## config.mk

```make
export PLATFORM = asap7
export DESIGN_NAME = addrunit_queue
export DESIGN_NICKNAME = d
export VERILOG_FILES = /design/src/rtl/addrunit_queue.sv
export SDC_FILE = /design/constraint.sdc
export NUM_CORES = 1
export LEC_CHECK = 0
export ABC_CLOCK_PERIOD_IN_PS = 370
export BUFFER_PORTS_ARGS = -buffer_cell BUFx3_ASAP7_75t_R
export CAP_MARGIN = 40
export CORE_ASPECT_RATIO = 1.2
export CORE_UTILIZATION = 49
export CORNER = BC
export DETAILED_ROUTE_END_ITERATION = 12
export GPL_ROUTABILITY_DRIVEN = 0
export PLACE_DENSITY = 0.67
export SYNTH_ARGS = -nofsm -noshare
export SYNTH_HDL_FRONTEND = slang
export SYNTH_SLANG_ARGS = --single-unit
export TNS_END_PERCENT = 50
```

## constraint.sdc

```tcl
# times in ps, capacitances in fF
create_clock -name clk_in -period 370 [get_ports clk_in]
set_clock_uncertainty 20 [all_clocks]
set_input_delay 37 -clock clk_in [delete_from_list [all_inputs] [get_ports clk_in]]
set_output_delay 37 -clock clk_in [all_outputs]
set_load 2 [all_outputs]
```

## src/rtl/addrunit_queue.sv

```systemverilog
// addrunit_queue: address-generation unit with a DEPTH-entry in-order queue.
// Computes vj + imm at enqueue, buffers ops, presents the head combinationally,
// sends loads to the load buffer under valid/ready and reports every op's
// address to the ROB. Stores pop unconditionally; the ROB can flush the queue.
// Optional feature macro: MISALIGN_CHECK_EN (adds addrunit_rob_misalign_out;
// misaligned loads bypass the load buffer and pop like stores).
module addrunit_queue #(
  parameter int ADDR_WIDTH = 32,
  parameter int ROB_WIDTH  = 4,
  parameter int OP_WIDTH   = 6,
  parameter int DEPTH      = 4
) (
  input  logic                  clk_in,
  input  logic                  rst_n_in,
  input  logic                  rdy_in,
  input  logic                  rs_addrunit_valid_in,
  output logic                  rs_addrunit_ready_out,
  input  logic [OP_WIDTH-1:0]   rs_addrunit_opcode_in,
  input  logic [ADDR_WIDTH-1:0] rs_addrunit_vj_in,
  input  logic [ADDR_WIDTH-1:0] rs_addrunit_a_in,
  input  logic [ROB_WIDTH-1:0]  rs_addrunit_dest_in,
  output logic                  addrunit_lbuffer_en_out,
  input  logic                  lbuffer_addrunit_ready_in,
  output logic [ADDR_WIDTH-1:0] addrunit_lbuffer_a_out,
  output logic [ROB_WIDTH-1:0]  addrunit_lbuffer_dest_out,
  output logic [OP_WIDTH-1:0]   addrunit_lbuffer_opcode_out,
  output logic                  addrunit_rob_en_out,
  output logic [ROB_WIDTH-1:0]  addrunit_rob_h_out,
  output logic [ADDR_WIDTH-1:0] addrunit_rob_address_out,
  input  logic                  rob_addrunit_rst_in
`ifdef MISALIGN_CHECK_EN
  ,
  output logic                  addrunit_rob_misalign_out
`endif
);

  localparam int PTR_W = (DEPTH > 1) ? $clog2(DEPTH) : 1;
  localparam int CNT_W = PTR_W + 1;

  // Opcode encoding shared with the reservation station
  localparam logic [OP_WIDTH-1:0] OP_NOP = OP_WIDTH'(0);
  localparam logic [OP_WIDTH-1:0] OP_LB  = OP_WIDTH'(1);
  localparam logic [OP_WIDTH-1:0] OP_LH  = OP_WIDTH'(2);
  localparam logic [OP_WIDTH-1:0] OP_LW  = OP_WIDTH'(3);
  localparam logic [OP_WIDTH-1:0] OP_LBU = OP_WIDTH'(4);
  localparam logic [OP_WIDTH-1:0] OP_LHU = OP_WIDTH'(5);
  localparam logic [OP_WIDTH-1:0] OP_SB  = OP_WIDTH'(6);
  localparam logic [OP_WIDTH-1:0] OP_SH  = OP_WIDTH'(7);
  localparam logic [OP_WIDTH-1:0] OP_SW  = OP_WIDTH'(8);

  logic [OP_WIDTH-1:0]   r_op   [DEPTH];
  logic [ROB_WIDTH-1:0]  r_dest [DEPTH];
  logic [ADDR_WIDTH-1:0] r_addr [DEPTH];
  logic [PTR_W-1:0]      r_head;
  logic [PTR_W-1:0]      r_tail;
  logic [CNT_W-1:0]      r_count;

  logic                  w_head_vld;
  logic [OP_WIDTH-1:0]   w_head_op;
  logic                  w_head_is_load;
  logic                  w_head_misalign;
  logic                  w_head_to_lb;
  logic                  w_pop;
  logic                  w_push;
  logic                  w_flush;
  logic                  w_ready;

`ifdef MISALIGN_CHECK_EN
  function automatic logic misaligned(input logic [OP_WIDTH-1:0] op,
                                      input logic [ADDR_WIDTH-1:0] addr);
    logic half;
    logic word;
    half = (op == OP_LH) || (op == OP_LHU) || (op == OP_SH);
    word = (op == OP_LW) || (op == OP_SW);
    return (half && addr[0]) || (word && (addr[1:0] != 2'b00));
  endfunction
`endif

  assign w_head_vld     = (r_count != '0);
  assign w_head_op      = r_op[r_head];
  assign w_head_is_load = (w_head_op >= OP_LB) && (w_head_op <= OP_LHU);
`ifdef MISALIGN_CHECK_EN
  assign w_head_misalign = w_head_vld && misaligned(w_head_op, r_addr[r_head]);
`else
  assign w_head_misalign = 1'b0;
`endif
  assign w_head_to_lb = w_head_vld && w_head_is_load && !w_head_misalign;

  // A load waits for the load buffer; everything else leaves as soon as enabled
  assign w_pop   = rdy_in && w_head_vld && (!w_head_to_lb || lbuffer_addrunit_ready_in);
  assign w_flush = rdy_in && rob_addrunit_rst_in;
  assign w_ready = rst_n_in && ((r_count < CNT_W'(DEPTH)) || w_pop);
  assign w_push  = rdy_in && rs_addrunit_valid_in && w_ready &&
                   (rs_addrunit_opcode_in != OP_NOP) && !w_flush;

  assign rs_addrunit_ready_out       = w_ready;
  assign addrunit_lbuffer_en_out     = w_head_to_lb;
  assign addrunit_lbuffer_a_out      = w_head_vld ? r_addr[r_head] : '0;
  assign addrunit_lbuffer_dest_out   = w_head_vld ? r_dest[r_head] : '0;
  assign addrunit_lbuffer_opcode_out = w_head_vld ? w_head_op : '0;
  assign addrunit_rob_en_out         = w_head_vld;
  assign addrunit_rob_h_out          = w_head_vld ? r_dest[r_head] : '0;
  assign addrunit_rob_address_out    = w_head_vld ? r_addr[r_head] : '0;
`ifdef MISALIGN_CHECK_EN
  assign addrunit_rob_misalign_out   = w_head_misalign;
`endif

  // Entry storage: payload only, validity is tracked by the pointers
  always_ff @(posedge clk_in) begin
    if (w_push) begin
      r_op[r_tail]   <= rs_addrunit_opcode_in;
      r_dest[r_tail] <= rs_addrunit_dest_in;
      r_addr[r_tail] <= rs_addrunit_vj_in + rs_addrunit_a_in;
    end
  end

  // Queue pointers and occupancy; flush wins over any same-cycle push/pop
  always_ff @(posedge clk_in or negedge rst_n_in) begin
    if (!rst_n_in) begin
      r_head  <= '0;
      r_tail  <= '0;
      r_count <= '0;
    end else if (w_flush) begin
      r_head  <= '0;
      r_tail  <= '0;
      r_count <= '0;
    end else begin
      if (w_push) r_tail <= r_tail + PTR_W'(1);
      if (w_pop)  r_head <= r_head + PTR_W'(1);
      if (w_push && !w_pop)      r_count <= r_count + CNT_W'(1);
      else if (w_pop && !w_push) r_count <= r_count - CNT_W'(1);
    end
  end

endmodule

```

==> Word level (Yosys, flattened, before mapping) <==
Memory sizes are Yosys's and may differ from the RTL's.
Index checks and enable logic that the tools add are counted.
{ "totals": {"ff_bits": 7, "ram_bits": 168, "in_bits": 80, "out_inout_bits": 81, "elab_cells": 49, "mem_count": 3} }
{ "mem_list": {"columns": ["memory", "depth", "word_bits", "read_ports", "rd_ports_with_merged_regs", "write_ports", "line_no", "rtl"], "rows": [
  ["r_addr", 4, 32, 1, 0, 1, "53", "logic [ADDR_WIDTH-1:0] r_addr [DEPTH];"],
  ["r_op", 4, 6, 1, 0, 1, "51", "logic [OP_WIDTH-1:0] r_op [DEPTH];"],
  ["r_dest", 4, 4, 1, 0, 1, "52", "logic [ROB_WIDTH-1:0] r_dest [DEPTH];"]
]} }
{ "op_classes": {"n_addsub": 5, "n_lt_le_gt_ge": 3, "mux": 12, "reduce_logical": 23} }
{ "ops": {"columns": ["cell", "count"], "rows": [
  ["$add 32x32->32", 1],
  ["$mux 32", 1],
  ["$logic_and 1x1->1", 12],
  ["$mux 3", 3],
  ["$mux 2", 4],
  ["$ge 6x1->1 const B", 1],
  ["$le 6x3->1 const B", 1],
  ["$mux 6", 1],
  ["$reduce_bool 3->1", 2],
  ["$reduce_bool 6->1", 1],
  ["$add 2x1->2 const B", 2],
  ["$logic_not 1->1", 4],
  ["$mux 4", 1],
  ["$reduce_bool 2->1", 2],
  ["$add 3x1->3 const B", 1],
  ["$lt 3x3->1 const B", 1],
  ["$sub 3x1->3 const B", 1],
  ["$logic_or 1x1->1", 2],
  ["$mux 1", 2]
]} }

==> Logic depth before layout (Yosys ltp) <==
Gate-level depths: netlist of the first run.
An unclocked memory read counts as a cell.
{ "depth": {"word_depth": 17, "depth_mapped": 14} }

==> Worst setup path after synthesis of the first run <==
Ideal clock, no wire load.
{ "synth_timing": {"path_type": "reg-to-reg", "start": "register r_head[1]", "end": "memory r_addr[0][19]", "setup_time_ps": 15.0, "t_arrival_ps": 304.5, "t_required_ps": 335.0, "slack_ps": 30.5, "stages_incl_launch_ff": 12, "n_path_buf": 3, "path_cell_list": "DFFASRHQNx1 INVx1 OA211x2 OR4x1 OR5x1 OA21x2 OA211x2 BUFx6f NAND3x2 BUFx3 BUFx4f OA21x2"} }
{ "synth_via": {"elab_chain_len": 14, "elab_cells_between_ends": 15} }
{ "synth_rtl": {"columns": ["element", "line_no", "rtl"], "rows": [
  ["from (decl)", "54", "logic [PTR_W-1:0] r_head;"],
  ["from (signal assigned)", "129", "if (w_pop) r_head <= r_head + PTR_W'(1);"],
  ["$mem_v2 4x6 *", null, null],
  ["$ge 6x1->1 or $le 6x3->1 (tied branches)", "81", "assign w_head_is_load = (w_head_op >= OP_LB) && (w_head_op <= OP_LHU);"],
  ["$logic_and 1x1->1 *", "81", null],
  ["$logic_and 1x1->1 *", "87", "assign w_head_to_lb = w_head_vld && w_head_is_load && !w_head_misalign;"],
  ["$logic_not 1->1 *", "90", "assign w_pop = rdy_in && w_head_vld && (!w_head_to_lb || lbuffer_addrunit_ready_in);"],
  ["$logic_or 1x1->1 *", "90", null],
  ["$logic_and 1x1->1 *", "90", null],
  ["$logic_or 1x1->1 *", "92", "assign w_ready = rst_n_in && ((r_count < CNT_W'(DEPTH)) || w_pop);"],
  ["$logic_and 1x1->1 *", "92", null],
  ["$logic_and 1x1->1 * (2 in a row)", "93", "assign w_push = rdy_in && rs_addrunit_valid_in && w_ready &&"],
  ["$logic_and 1x1->1 *", "94", "(rs_addrunit_opcode_in != OP_NOP) && !w_flush;"],
  ["$mux 1 *", "110", "if (w_push) begin"],
  ["$mux 1 (not written as such) *", "113", "r_addr[r_tail] <= rs_addrunit_vj_in + rs_addrunit_a_in;"],
  ["to (decl)", "53", null]
]} }
Every way passes the cells marked *; elsewhere a longest branch is shown, timed or not.

==> Worst setup path in the final report of the first run <==
{ "layout_timing": {"start": "register r_head[0]", "end": "output addrunit_lbuffer_a_out[14]"} }
{ "layout_via": {"elab_chain_len": 2} }
{ "layout_rtl": {"columns": ["element", "line_no", "rtl"], "rows": [
  ["$mem_v2 4x32", null, null],
  ["$mux 32", "98", "assign addrunit_lbuffer_a_out = w_head_vld ? r_addr[r_head] : '0;"],
  ["to (decl)", "24", "output logic [ADDR_WIDTH-1:0] addrunit_lbuffer_a_out,"]
]} }
No other way between the ends.

==> flow_summary_export.csv, run 1 <==
group,metric,value,unit
run_status,status,"finished, violations left",
run_status,violations,"setup timing",
worst_setup_path,worst-r2r-setup-slack,7,ps
yosys,syn-cell-area,152,um2
yosys,syn_avg_cell_area,0.125,um2
worst_setup_path,crit-reg2reg-capture,"r_count[2]$_DFFE_PN0P_",
placement,io_buffers,160,
power,irDropWorstVdd,13.2,mV
timing,tightest_slew,232,ps
worst_setup_path,cp_slowest_cell,"DFFASRHQNx1",
worst_setup_path,worstPathRequired,313,ps
power,power,3680,uW
timing,rsz0062_at_grt,"yes",
yosys,synth.distinct_cells,40,
cts,post-cts-setup-buffers,0,
job,cap_violations,0,
worst_setup_path,crit_end,"addrunit_lbuffer_a_out[14]",
routing,vias_per_cell,6.96,
finish,area_growth,15.9,%
timing,slew_viol_final,0,
worst_setup_path,path_cells,"BUFx6f -> BUFx6f -> NAND2x1 -> OA211x2 -> OA21x2 -> BUFx3",
yosys,ys_ff_latch,175,
cts,htreeDepth,4,
global_routing,overflow,0,
floorplanning,io_pins,161,
worst_setup_path,startpoint,"r_head[0]$_DFFE_PN0P_",
routing,antenna_left,0,
worst_setup_path,critPathBufInv,3,
worst_setup_path,cp-end-kind,"output port",
worst_setup_path,path_delay_family,"buffers and inverters",
worst_setup_path,crit_type,"reg2out",
floorplanning,die_x,18.1,um
routing,wl_per_cell,1.99,um
cts,cts_root_buffer,"BUFx4",
global_routing,grt_max_degree,100,
global_routing,grtUsageTotal,9.62,%
routing,dr_wl_m4,232,um
timing,final.period_utilization,103,%
worst_setup_path,cpMostUsedCell,"BUFx6f",
cts,clk_latency,65,ps
finish,post-route-util,57.3,%
floorplanning,initial_core_util,49.5,%
yosys,yosys_warnings,1,
routing,vias,10700,
worst_setup_path,cp.depth,6,
timing,setup-violations-final,10,
timing,fin_crit,380,ps
routing,drtIter0Drc,168,
yosys,yosysSeqAreaShare,34.1,%
power,power_density,20900,nW/um2
cts,clk_pin_slew,14,ps
worst_setup_path,crit_path_start_kind,"register",
worst_hold_path,hold_class,"in2reg",
floorplanning,coreArea,306,um2
finish,num-nets-final,1462,
timing,final-hold-violation-count,0,
cts,cts_sinks,175,
floorplanning,dieArea,384,um2
yosys,syn-instance-count,1212,
cts,cts_buffer_depth,2,
worst_setup_path,reg2reg_depth,12,
global_routing,grt_pass1_wl,4.83,mm
finish,num-fill-cells,1742,
placement,hpwl,2.19,mm
routing,drt_wl_total,3.05,mm
timing,slew_headroom,27.6,%
routing,wl_m3,1.52,mm
finish,layout-drive-gt1-share,54.2,%
cts,cts_tree,"built",
worst_setup_path,worstPathMaxFanout,99,
timing,fin_ws,-10.1,ps
worst_setup_path,critical-path-max-stage-delay,43,ps
timing,fmax,2630,MHz
worst_setup_path,crit_arrival,323,ps
floorplanning,num_rows,71,
global_routing,first_global_vias,10100,
worst_setup_path,r2r-start,"r_head[0]$_DFFE_PN0P_",
routing,wl_m2,1.21,mm
floorplanning,die_y,21.3,um
finish,antenna_cells,0,
routing,dr.pass1.iters,4,
power,p_leak,0.125,uW
routing,drc,0,
cts,cts_buffers,17,
## state kept, by name, summed over array words and instances, names as in the netlist
signal   count
r_addr     128
r_op        24
r_dest      16
r_count      3
r_head       2
r_tail       2
## final cells by class
class	count	area, um2	area share [%]
Clock buffer	23	5.26	3.00
Clock inverter	9	1.17	0.664
Inverter	98	4.30	2.45
Multi-Input combinational cell	833	87.2	49.7
Sequential cell	175	51.6	29.4
Tap cell	142	4.14	2.36
Tie cell	7	0.306	0.174
Timing Repair Buffer	249	21.5	12.3
## per-layer routing
| layer | global-route usage, % | vias up | share of wire, % |
|---|---|---|---|
| M1 | - | 4358 | - |
| M2 | 21.5 | 5819 | 40 |
| M3 | 20.0 | 420 | 50 |
| M4 | 2.72 | 91 | 7.6 |
| M5 | 2.47 | 0 | 2.8 |
| M6 | 0 | 0 | 0 |
| M7 | 0 | - | 0 |
## per-stage QoR
| step | instance area (um2) | hold WS [ps] | cells | setup TNS [ps] | worst slack (ps) |
|---|---|---|---|---|---|
| floorplan | 152 | 0.0965 | 1218 | 0 | 30.5 |
| global placement | 165 | 15.9 | 1445 | 0 | 15.3 |
| detailed placement | 165 | 15.7 | 1445 | 0 | 9.54 |
| CTS | 175 | 0.242 | 1535 | 0 | 5.09 |
| global route | 176 | 1.60 | 1536 | -2.07 | -2.07 |
| finish | 176 | 2.97 | 1536 | -69.6 | -10.1 |
## kinds of logic after synthesis
family | Yosys count | synth area share (%)
buf+inv | 203 | 8.37
other cells | 1 | 0.0289
compound gates | 372 | 26.6
fa+ha+maj | 29 | 2.56
flops | 175 | 34.1
xor+xnor | 61 | 6.46
simple gates | 371 | 21.9
## where the power goes
group	switching, uW	internal, uW
registers	110	990
logic	819	1030
clock network	303	425
total	1230	2450
## how the worst min path moves through the flow
stage	startpoint	end	slack [ps]	cells past startpoint
2_1_floorplan	rst_n_in	r_count[0]$_DFFE_PN0P_	0.1	0
3_3_place_gp	r_addr[3][29]$_DFFE_PP_	r_addr[3][29]$_DFFE_PP_	16	1
3_5_place_dp	r_addr[3][29]$_DFFE_PP_	r_addr[3][29]$_DFFE_PP_	16	1
4_1_cts	rs_addrunit_a_in[0]	r_addr[1][0]$_DFFE_PP_	0.2	4
5_1_grt	rdy_in	r_head[1]$_DFFE_PN0P_	2	5
6_report	rdy_in	r_head[1]$_DFFE_PN0P_	3	5
## worst reg2reg max path, delay by kind of cell, from the launching register on
kind                   cells  stage delay [ps]
DFF                        1               43
AOI/OAI and AO/OA          4              106
and+or+nand+nor            5              110
buffers and inverters      3               69
## placed cells by master, fill, tap and decap left out, drive strengths merged, types with 6 or more instances in the layout
cell type / n
AND3: 32
BUF: 272
AO21: 80
OA211: 92
INV: 106
TIEHI: 7
AO221: 6
XNOR2: 10
OR3: 10
MAJ: 28
DFFASRHQN: 7
XOR2: 51
OA21: 158
OR2: 40
OAI21: 7
AND2: 73
DFFHQN: 168
NAND2: 178
AOI21: 11
NOR2: 26
## cells in the mapped netlist
| library cell | number | area share, % |
|---|---|---|
| OR5x1 | 2 | 0.15 |
| NAND3x2 | 2 | 0.38 |
| DFFASRHQNx1 | 7 | 1.8 |
| AO32x1 | 2 | 0.15 |
| AO21x1 | 72 | 4.2 |
| AO221x1 | 6 | 0.58 |
| AND3x1 | 31 | 1.8 |
| AO21x2 | 8 | 0.54 |
| OR2x2 | 40 | 2.3 |
| NAND3x1 | 2 | 0.21 |
| TIEHIx1 | 1 | 0.029 |
| NOR3x1 | 1 | 0.11 |
| OAI21x1 | 7 | 0.54 |
| FAx1 | 1 | 0.13 |
| BUFx2 | 86 | 4.1 |
| AND2x2 | 73 | 4.2 |
| AND3x2 | 1 | 0.067 |
| OA31x2 | 4 | 0.58 |
| BUFx4f | 2 | 0.15 |
| MAJx2 | 28 | 2.4 |
| OA21x2 | 158 | 11 |
| AND5x1 | 1 | 0.077 |
| DFFHQNx1 | 168 | 32 |
| OR3x1 | 10 | 0.58 |
| OA211x2 | 92 | 7.1 |
| OAI22x1 | 2 | 0.19 |
| NAND2x1 | 178 | 10 |
| NOR2x1 | 26 | 1.5 |
| INVx1 | 98 | 2.8 |
| AO211x2 | 3 | 0.46 |
| AO31x2 | 1 | 0.15 |
| AOI211x1 | 4 | 0.46 |
| AOI21x1 | 11 | 0.85 |
| BUFx6f | 7 | 0.67 |
| XOR2x2 | 51 | 5.4 |
| OA22x2 | 2 | 0.19 |
| BUFx3 | 10 | 0.58 |
| OR4x1 | 2 | 0.13 |
| XNOR2x2 | 10 | 1.1 |
| AND4x1 | 2 | 0.13 |
## what timing repair did
action,CTS,global route
endpoints found under the hold margin,63,2
hold buffers,58,1
setup endpoints to repair,0,43
resized for setup,0,4
No activity file was read; power rests on OpenSTA's default activity.
==> run 2: changes to the inputs <==
--- a/config.mk
+++ b/config.mk
@@ -13,7 +13,7 @@
 export CORNER = BC
 export DETAILED_ROUTE_END_ITERATION = 12
 export GPL_ROUTABILITY_DRIVEN = 0
-export PLACE_DENSITY = 0.67
+export PLACE_DENSITY = 0.71
 export SYNTH_ARGS = -nofsm -noshare
 export SYNTH_HDL_FRONTEND = slang
 export SYNTH_SLANG_ARGS = --single-unit
==> flow_summary_export.csv, run 2 (synthesis results as in run 1) <==
group,metric,value,unit
finish,final_common_cell,"BUFx3",
power,power_switching,1200,uW
timing,fin_setup_tns,-15.3,ps
finish,top_register,"r_addr",
routing,vias,10600,
worst_setup_path,crit_path_start_kind,"register",
finish,fin_area,175,um2
global_routing,grt_pass1_wl,4.72,mm
floorplanning,num_rows,71,
finish,multi_input_area,87.2,um2
floorplanning,die_y,21.3,um
cts,clk_pin_slew,14,ps
power,p_leak,0.125,uW
power,p_seq_share,30.4,%
floorplanning,initial_core_util,49.5,%
finish,layout-drive-gt1-share,54.1,%
cts,cts_buffers,17,
floorplanning,io_pins,161,
floorplanning,coreArea,306,um2
timing,fmax,2680,MHz
worst_setup_path,worstPathRequired,313,ps
power,clock_power_share,18.6,%
run_status,status,"finished, violations left",
cts,cts_tree,"built",
timing,setup-violations-final,14,
worst_setup_path,r2r-start,"r_head[1]$_DFFE_PN0P_",
worst_setup_path,cp-end-kind,"output port",
routing,drt_wl_total,2.93,mm
routing,dr.pass1.iters,4,
routing,wl_per_cell,1.91,um
finish,area_growth,15.3,%
routing,vias_per_cell,6.92,
placement,placed_area,164,um2
timing,fin_crit,373,ps
cts,cts_root_buffer,"BUFx4",
placement,io_buffers,160,
power,power_density,20700,nW/um2
worst_hold_path,worstHoldStart,"rs_addrunit_vj_in[25]",
power,switching_share,33.2,%
global_routing,first_global_vias,9924,
routing,dr_wl_m4,251,um
floorplanning,dieArea,384,um2
timing,slew_viol_final,0,
worst_setup_path,worstPathMaxFanout,106,
timing,final-hold-violation-count,0,
global_routing,grt_max_degree,114,
cts,cts_sinks,175,
finish,num-fill-cells,1661,
timing,tightest_slew,158,ps
routing,drtIter0Drc,179,
global_routing,grtUsageTotal,9.26,%
finish,num-nets-final,1460,
run_status,violations,"setup timing",
power,combinationalPowerShare,51.0,%
worst_hold_path,hold_class,"in2reg",
job,cap_violations,0,
finish,antenna_cells,0,
routing,wl_m3,1.46,mm
worst_setup_path,startpoint,"r_head[0]$_DFFE_PN0P_",
cts,htreeDepth,4,
routing,drc,0,
global_routing,overflow,0,
floorplanning,die_x,18.1,um
timing,fin_ws,-2.59,ps
finish,largest_reg_flops,128,
timing,slew_headroom,50.7,%
worst_hold_path,hold_depth,4,
finish,layout_common_cells,"BUFx3 (180), NAND2x1 (178), DFFHQNx1 (168)",
power,irDropWorstVdd,8.84,mV
routing,antenna_left,0,
finish,reg_top3,"r_addr (128), r_op (24), r_dest (16)",
finish,regArea,51.6,um2
worst_setup_path,crit_arrival,316,ps
cts,cts_buffer_depth,2,
worst_setup_path,crit_type,"reg2out",
placement,hpwl,2.14,mm
timing,final.period_utilization,101,%
worst_setup_path,reg2reg_depth,11,
power,power,3620,uW
power,intPower,2420,uW
routing,wl_m2,1.13,mm
cts,clk_latency,64,ps
timing,rsz0062_at_grt,"yes",
run 2: changes by cell type in the layout (fill, tap and decap cells not counted), sizes merged:
cell	change
BUF	+2
INV	-3
CKINVDC	-1
run 2: final cells by class:
type / count / area share [%]
Clock buffer: 27 / 2.99
Clock inverter: 5 / 0.259
Inverter: 98 / 2.46
Multi-Input combinational cell: 833 / 49.9
Sequential cell: 175 / 29.5
Tap cell: 142 / 2.37
Tie cell: 7 / 0.175
Timing Repair Buffer: 247 / 12.3
run 2: through the flow:
step	utilization, %	setup slack, ps	std cells	hold WS [ps]
after floorplan	-	30.5	1218	0.0965
after global placement	53.6	6.54	1441	16.2
after detailed placement	53.6	0.564	1441	16.1
after CTS	56.8	2.63	1530	1.77
after global routing	57.0	-0.506	1534	1.54
final	57.0	-2.59	1534	2.31
run 2: worst max-delay path: stages, from the launching register on:
cell and delay, ps:
DFFASRHQNx1 43, BUFx6f 23, BUFx6f 21, BUFx16f 22
NAND2x1 30, OA211x2 23, OA21x2 19, BUFx3 15
run 2: power groups by stage:
stage / combinational [uW] / clock (uW) / sequential [uW]
4_1_cts: 1850 / 677 / 1100
2_1_floorplan: 1430 / 0 / 1120
6_report: 1840 / 672 / 1100
3_3_place_gp: 1810 / 0 / 1120
3_5_place_dp: 1820 / 0 / 1120
5_1_grt: 1920 / 697 / 1110
run 2: final timing paths:
check / to / slack, ps
setup / recovery: addrunit_lbuffer_a_out[16] / -3
min in group asynchronous: r_head[0]$_DFFE_PN0P_ / 9
hold reg to reg: r_addr[3][29]$_DFFE_PP_ / 16
hold / removal: r_addr[1][25]$_DFFE_PP_ / 2
setup reg to reg: r_dest[0][2]$_DFFE_PP_ / 8
max in group asynchronous: r_tail[0]$_DFFE_PN0P_ / 302
run 2: layer usage:
| layer | up-vias | track usage (%) | share of wire [%] |
|---|---|---|---|
| M3 | 492 | 18.9 | 50 |
| M7 | - | 0 | 0 |
| M4 | 96 | 2.77 | 8.6 |
| M6 | 0 | 0 | 0 |
| M2 | 5677 | 20.9 | 39 |
| M1 | 4354 | - | - |
| M5 | 0 | 2.50 | 3.1 |
run 2: timing repair:
item,in CTS,in global routing
hold buffers,57,0
resized for setup,0,1
setup buffers,0,3
setup endpoints to repair,0,55
hold endpoints to repair,59,0
==> run 3: changes to the inputs <==
--- a/config.mk
+++ b/config.mk
@@ -14,6 +14,7 @@
 export DETAILED_ROUTE_END_ITERATION = 12
 export GPL_ROUTABILITY_DRIVEN = 0
 export PLACE_DENSITY = 0.71
+export RECOVER_POWER = 25
 export SYNTH_ARGS = -nofsm -noshare
 export SYNTH_HDL_FRONTEND = slang
 export SYNTH_SLANG_ARGS = --single-unit
==> flow_summary_export.csv, run 3 (synthesis results as in run 1) <==
group,metric,value,unit
cts,clk_latency,63,ps
timing,slew_viol_final,0,
routing,vias,10600,
finish,layout-drive-gt1-share,54.1,%
worst_setup_path,cp-end-kind,"output port",
power,irDropWorstVdd,8.81,mV
floorplanning,io_pins,161,
worst_setup_path,crit_arrival,314,ps
routing,drtIter0Drc,172,
placement,io_buffers,160,
run_status,violations,"setup timing",
routing,antenna_left,0,
timing,final.period_utilization,100,%
worst_setup_path,worstPathMaxFanout,106,
global_routing,grt_max_degree,114,
floorplanning,num_rows,71,
power,power_density,20600,nW/um2
finish,largest_reg_flops,128,
timing,fmax,2700,MHz
cts,htreeDepth,4,
global_routing,grtUsageTotal,9.26,%
timing,setup-violations-final,2,
cts,clk_pin_slew,14,ps
floorplanning,die_x,18.1,um
worst_setup_path,crit_type,"reg2out",
routing,vias_per_cell,6.93,
worst_setup_path,r2r-start,"r_head[1]$_DFFE_PN0P_",
worst_hold_path,worstHoldStart,"rs_addrunit_vj_in[25]",
worst_setup_path,worstPathRequired,313,ps
global_routing,first_global_vias,9924,
routing,dr.pass1.iters,4,
placement,hpwl,2.14,mm
floorplanning,die_y,21.3,um
timing,tightest_slew,159,ps
floorplanning,coreArea,306,um2
floorplanning,initial_core_util,49.5,%
finish,layout_common_cells,"NAND2x1 (178), DFFHQNx1 (168), OA21x2 (158)",
worst_hold_path,hold_class,"in2reg",
placement,placed_area,164,um2
timing,rsz0062_at_grt,"yes",
cts,cts_buffer_depth,2,
cts,cts_buffers,17,
global_routing,grt_pass1_wl,4.72,mm
finish,final_common_cell,"NAND2x1",
cts,cts_root_buffer,"BUFx4",
run_status,status,"finished, violations left",
timing,fin_ws,-0.739,ps
global_routing,overflow,0,
cts,cts_sinks,175,
routing,drt_wl_total,2.93,mm
routing,wl_per_cell,1.91,um
finish,antenna_cells,0,
routing,drc,0,
timing,final-hold-violation-count,0,
timing,whs,2.96,ps
finish,fin_area,174,um2
timing,fin_crit,371,ps
worst_setup_path,crit_path_start_kind,"register",
job,cap_violations,0,
worst_setup_path,startpoint,"r_head[0]$_DFFE_PN0P_",
finish,area_growth,15.0,%
power,p_leak,0.124,uW
timing,slew_headroom,50.3,%
cts,cts_tree,"built",
finish,top_register,"r_addr",
finish,reg_top3,"r_addr (128), r_op (24), r_dest (16)",
finish,num-nets-final,1460,
floorplanning,dieArea,384,um2
-- run 3: cell types whose count changed in the layout (fill, tap and decap cells not counted) --
| cell | before | now |
|---|---|---|
| BUFx2 | 61 | 90 |
| BUFx3 | 180 | 152 |
| BUFx6f | 9 | 8 |
-- run 3: what timing repair did --
item | CTS | global route
hold buffers | 57 | 0
gates resized for setup | 0 | 1
hold endpoints to repair | 59 | 0
setup buffers | 0 | 3
setup endpoints to repair | 0 | 55
-- run 3: metal layers --
layer,routed length (um),GRT usage [%],vias up,part of all wire (%)
M1,-,-,4354,-
M2,1140,20.9,5693,39
M3,1450,18.9,477,50
M4,245,2.77,95,8.4
M5,90,2.50,2,3.1
M6,0,0,2,0
M7,0,0,-,0
-- run 3: layout make-up --
cell class | instances | area [um2]
timing repair buffer | 247 | 21.1
multi-input combinational | 833 | 87.2
fill | 1678 | 132
inverter | 98 | 4.30
tap | 142 | 4.14
sequential | 175 | 51.6
tie | 7 | 0.306
clock inverter | 5 | 0.452
clock buffer | 27 | 5.23
-- run 3: where the power goes --
part / total, uW / internal [uW] / switching, uW
clock: 672 / 398 / 273
sequential: 1100 / 990 / 110
combinational: 1820 / 1010 / 814
total: 3590 / 2400 / 1200
-- run 3: per-stage QoR --
step           power [uW]  worst slack, ps  std cells  utilization (%)  setup TNS (ps)
2_1_floorplan        2540             30.5       1218                -               0
3_3_place_gp         2930             6.54       1441             53.6               0
3_5_place_dp         2940            0.564       1441             53.6               0
4_1_cts              3630             2.63       1530             56.8               0
5_1_grt              3710          -0.0995       1534             56.9         -0.0995
6_report             3590           -0.739       1534             56.9           -1.32
-- run 3: worst paths after layout --
check,endpoint,slack (ps),depth (start not counted)
max,addrunit_lbuffer_a_out[16],-0.7,7
min,r_addr[1][25]$_DFFE_PP_,3,4
max reg2reg,r_dest[0][2]$_DFFE_PP_,9,11
min reg2reg,r_addr[3][29]$_DFFE_PP_,16,1
max in group asynchronous,r_tail[0]$_DFFE_PN0P_,298,6
min in group asynchronous,r_count[1]$_DFFE_PN0P_,12,6
-- run 3: worst max-delay path, stage by stage, from the launching register on --
cell	delay (ps)
DFFASRHQNx1	43
BUFx6f	23
BUFx6f	21
BUFx16f	21
NAND2x1	30
OA211x2	23
OA21x2	19
BUFx3	15
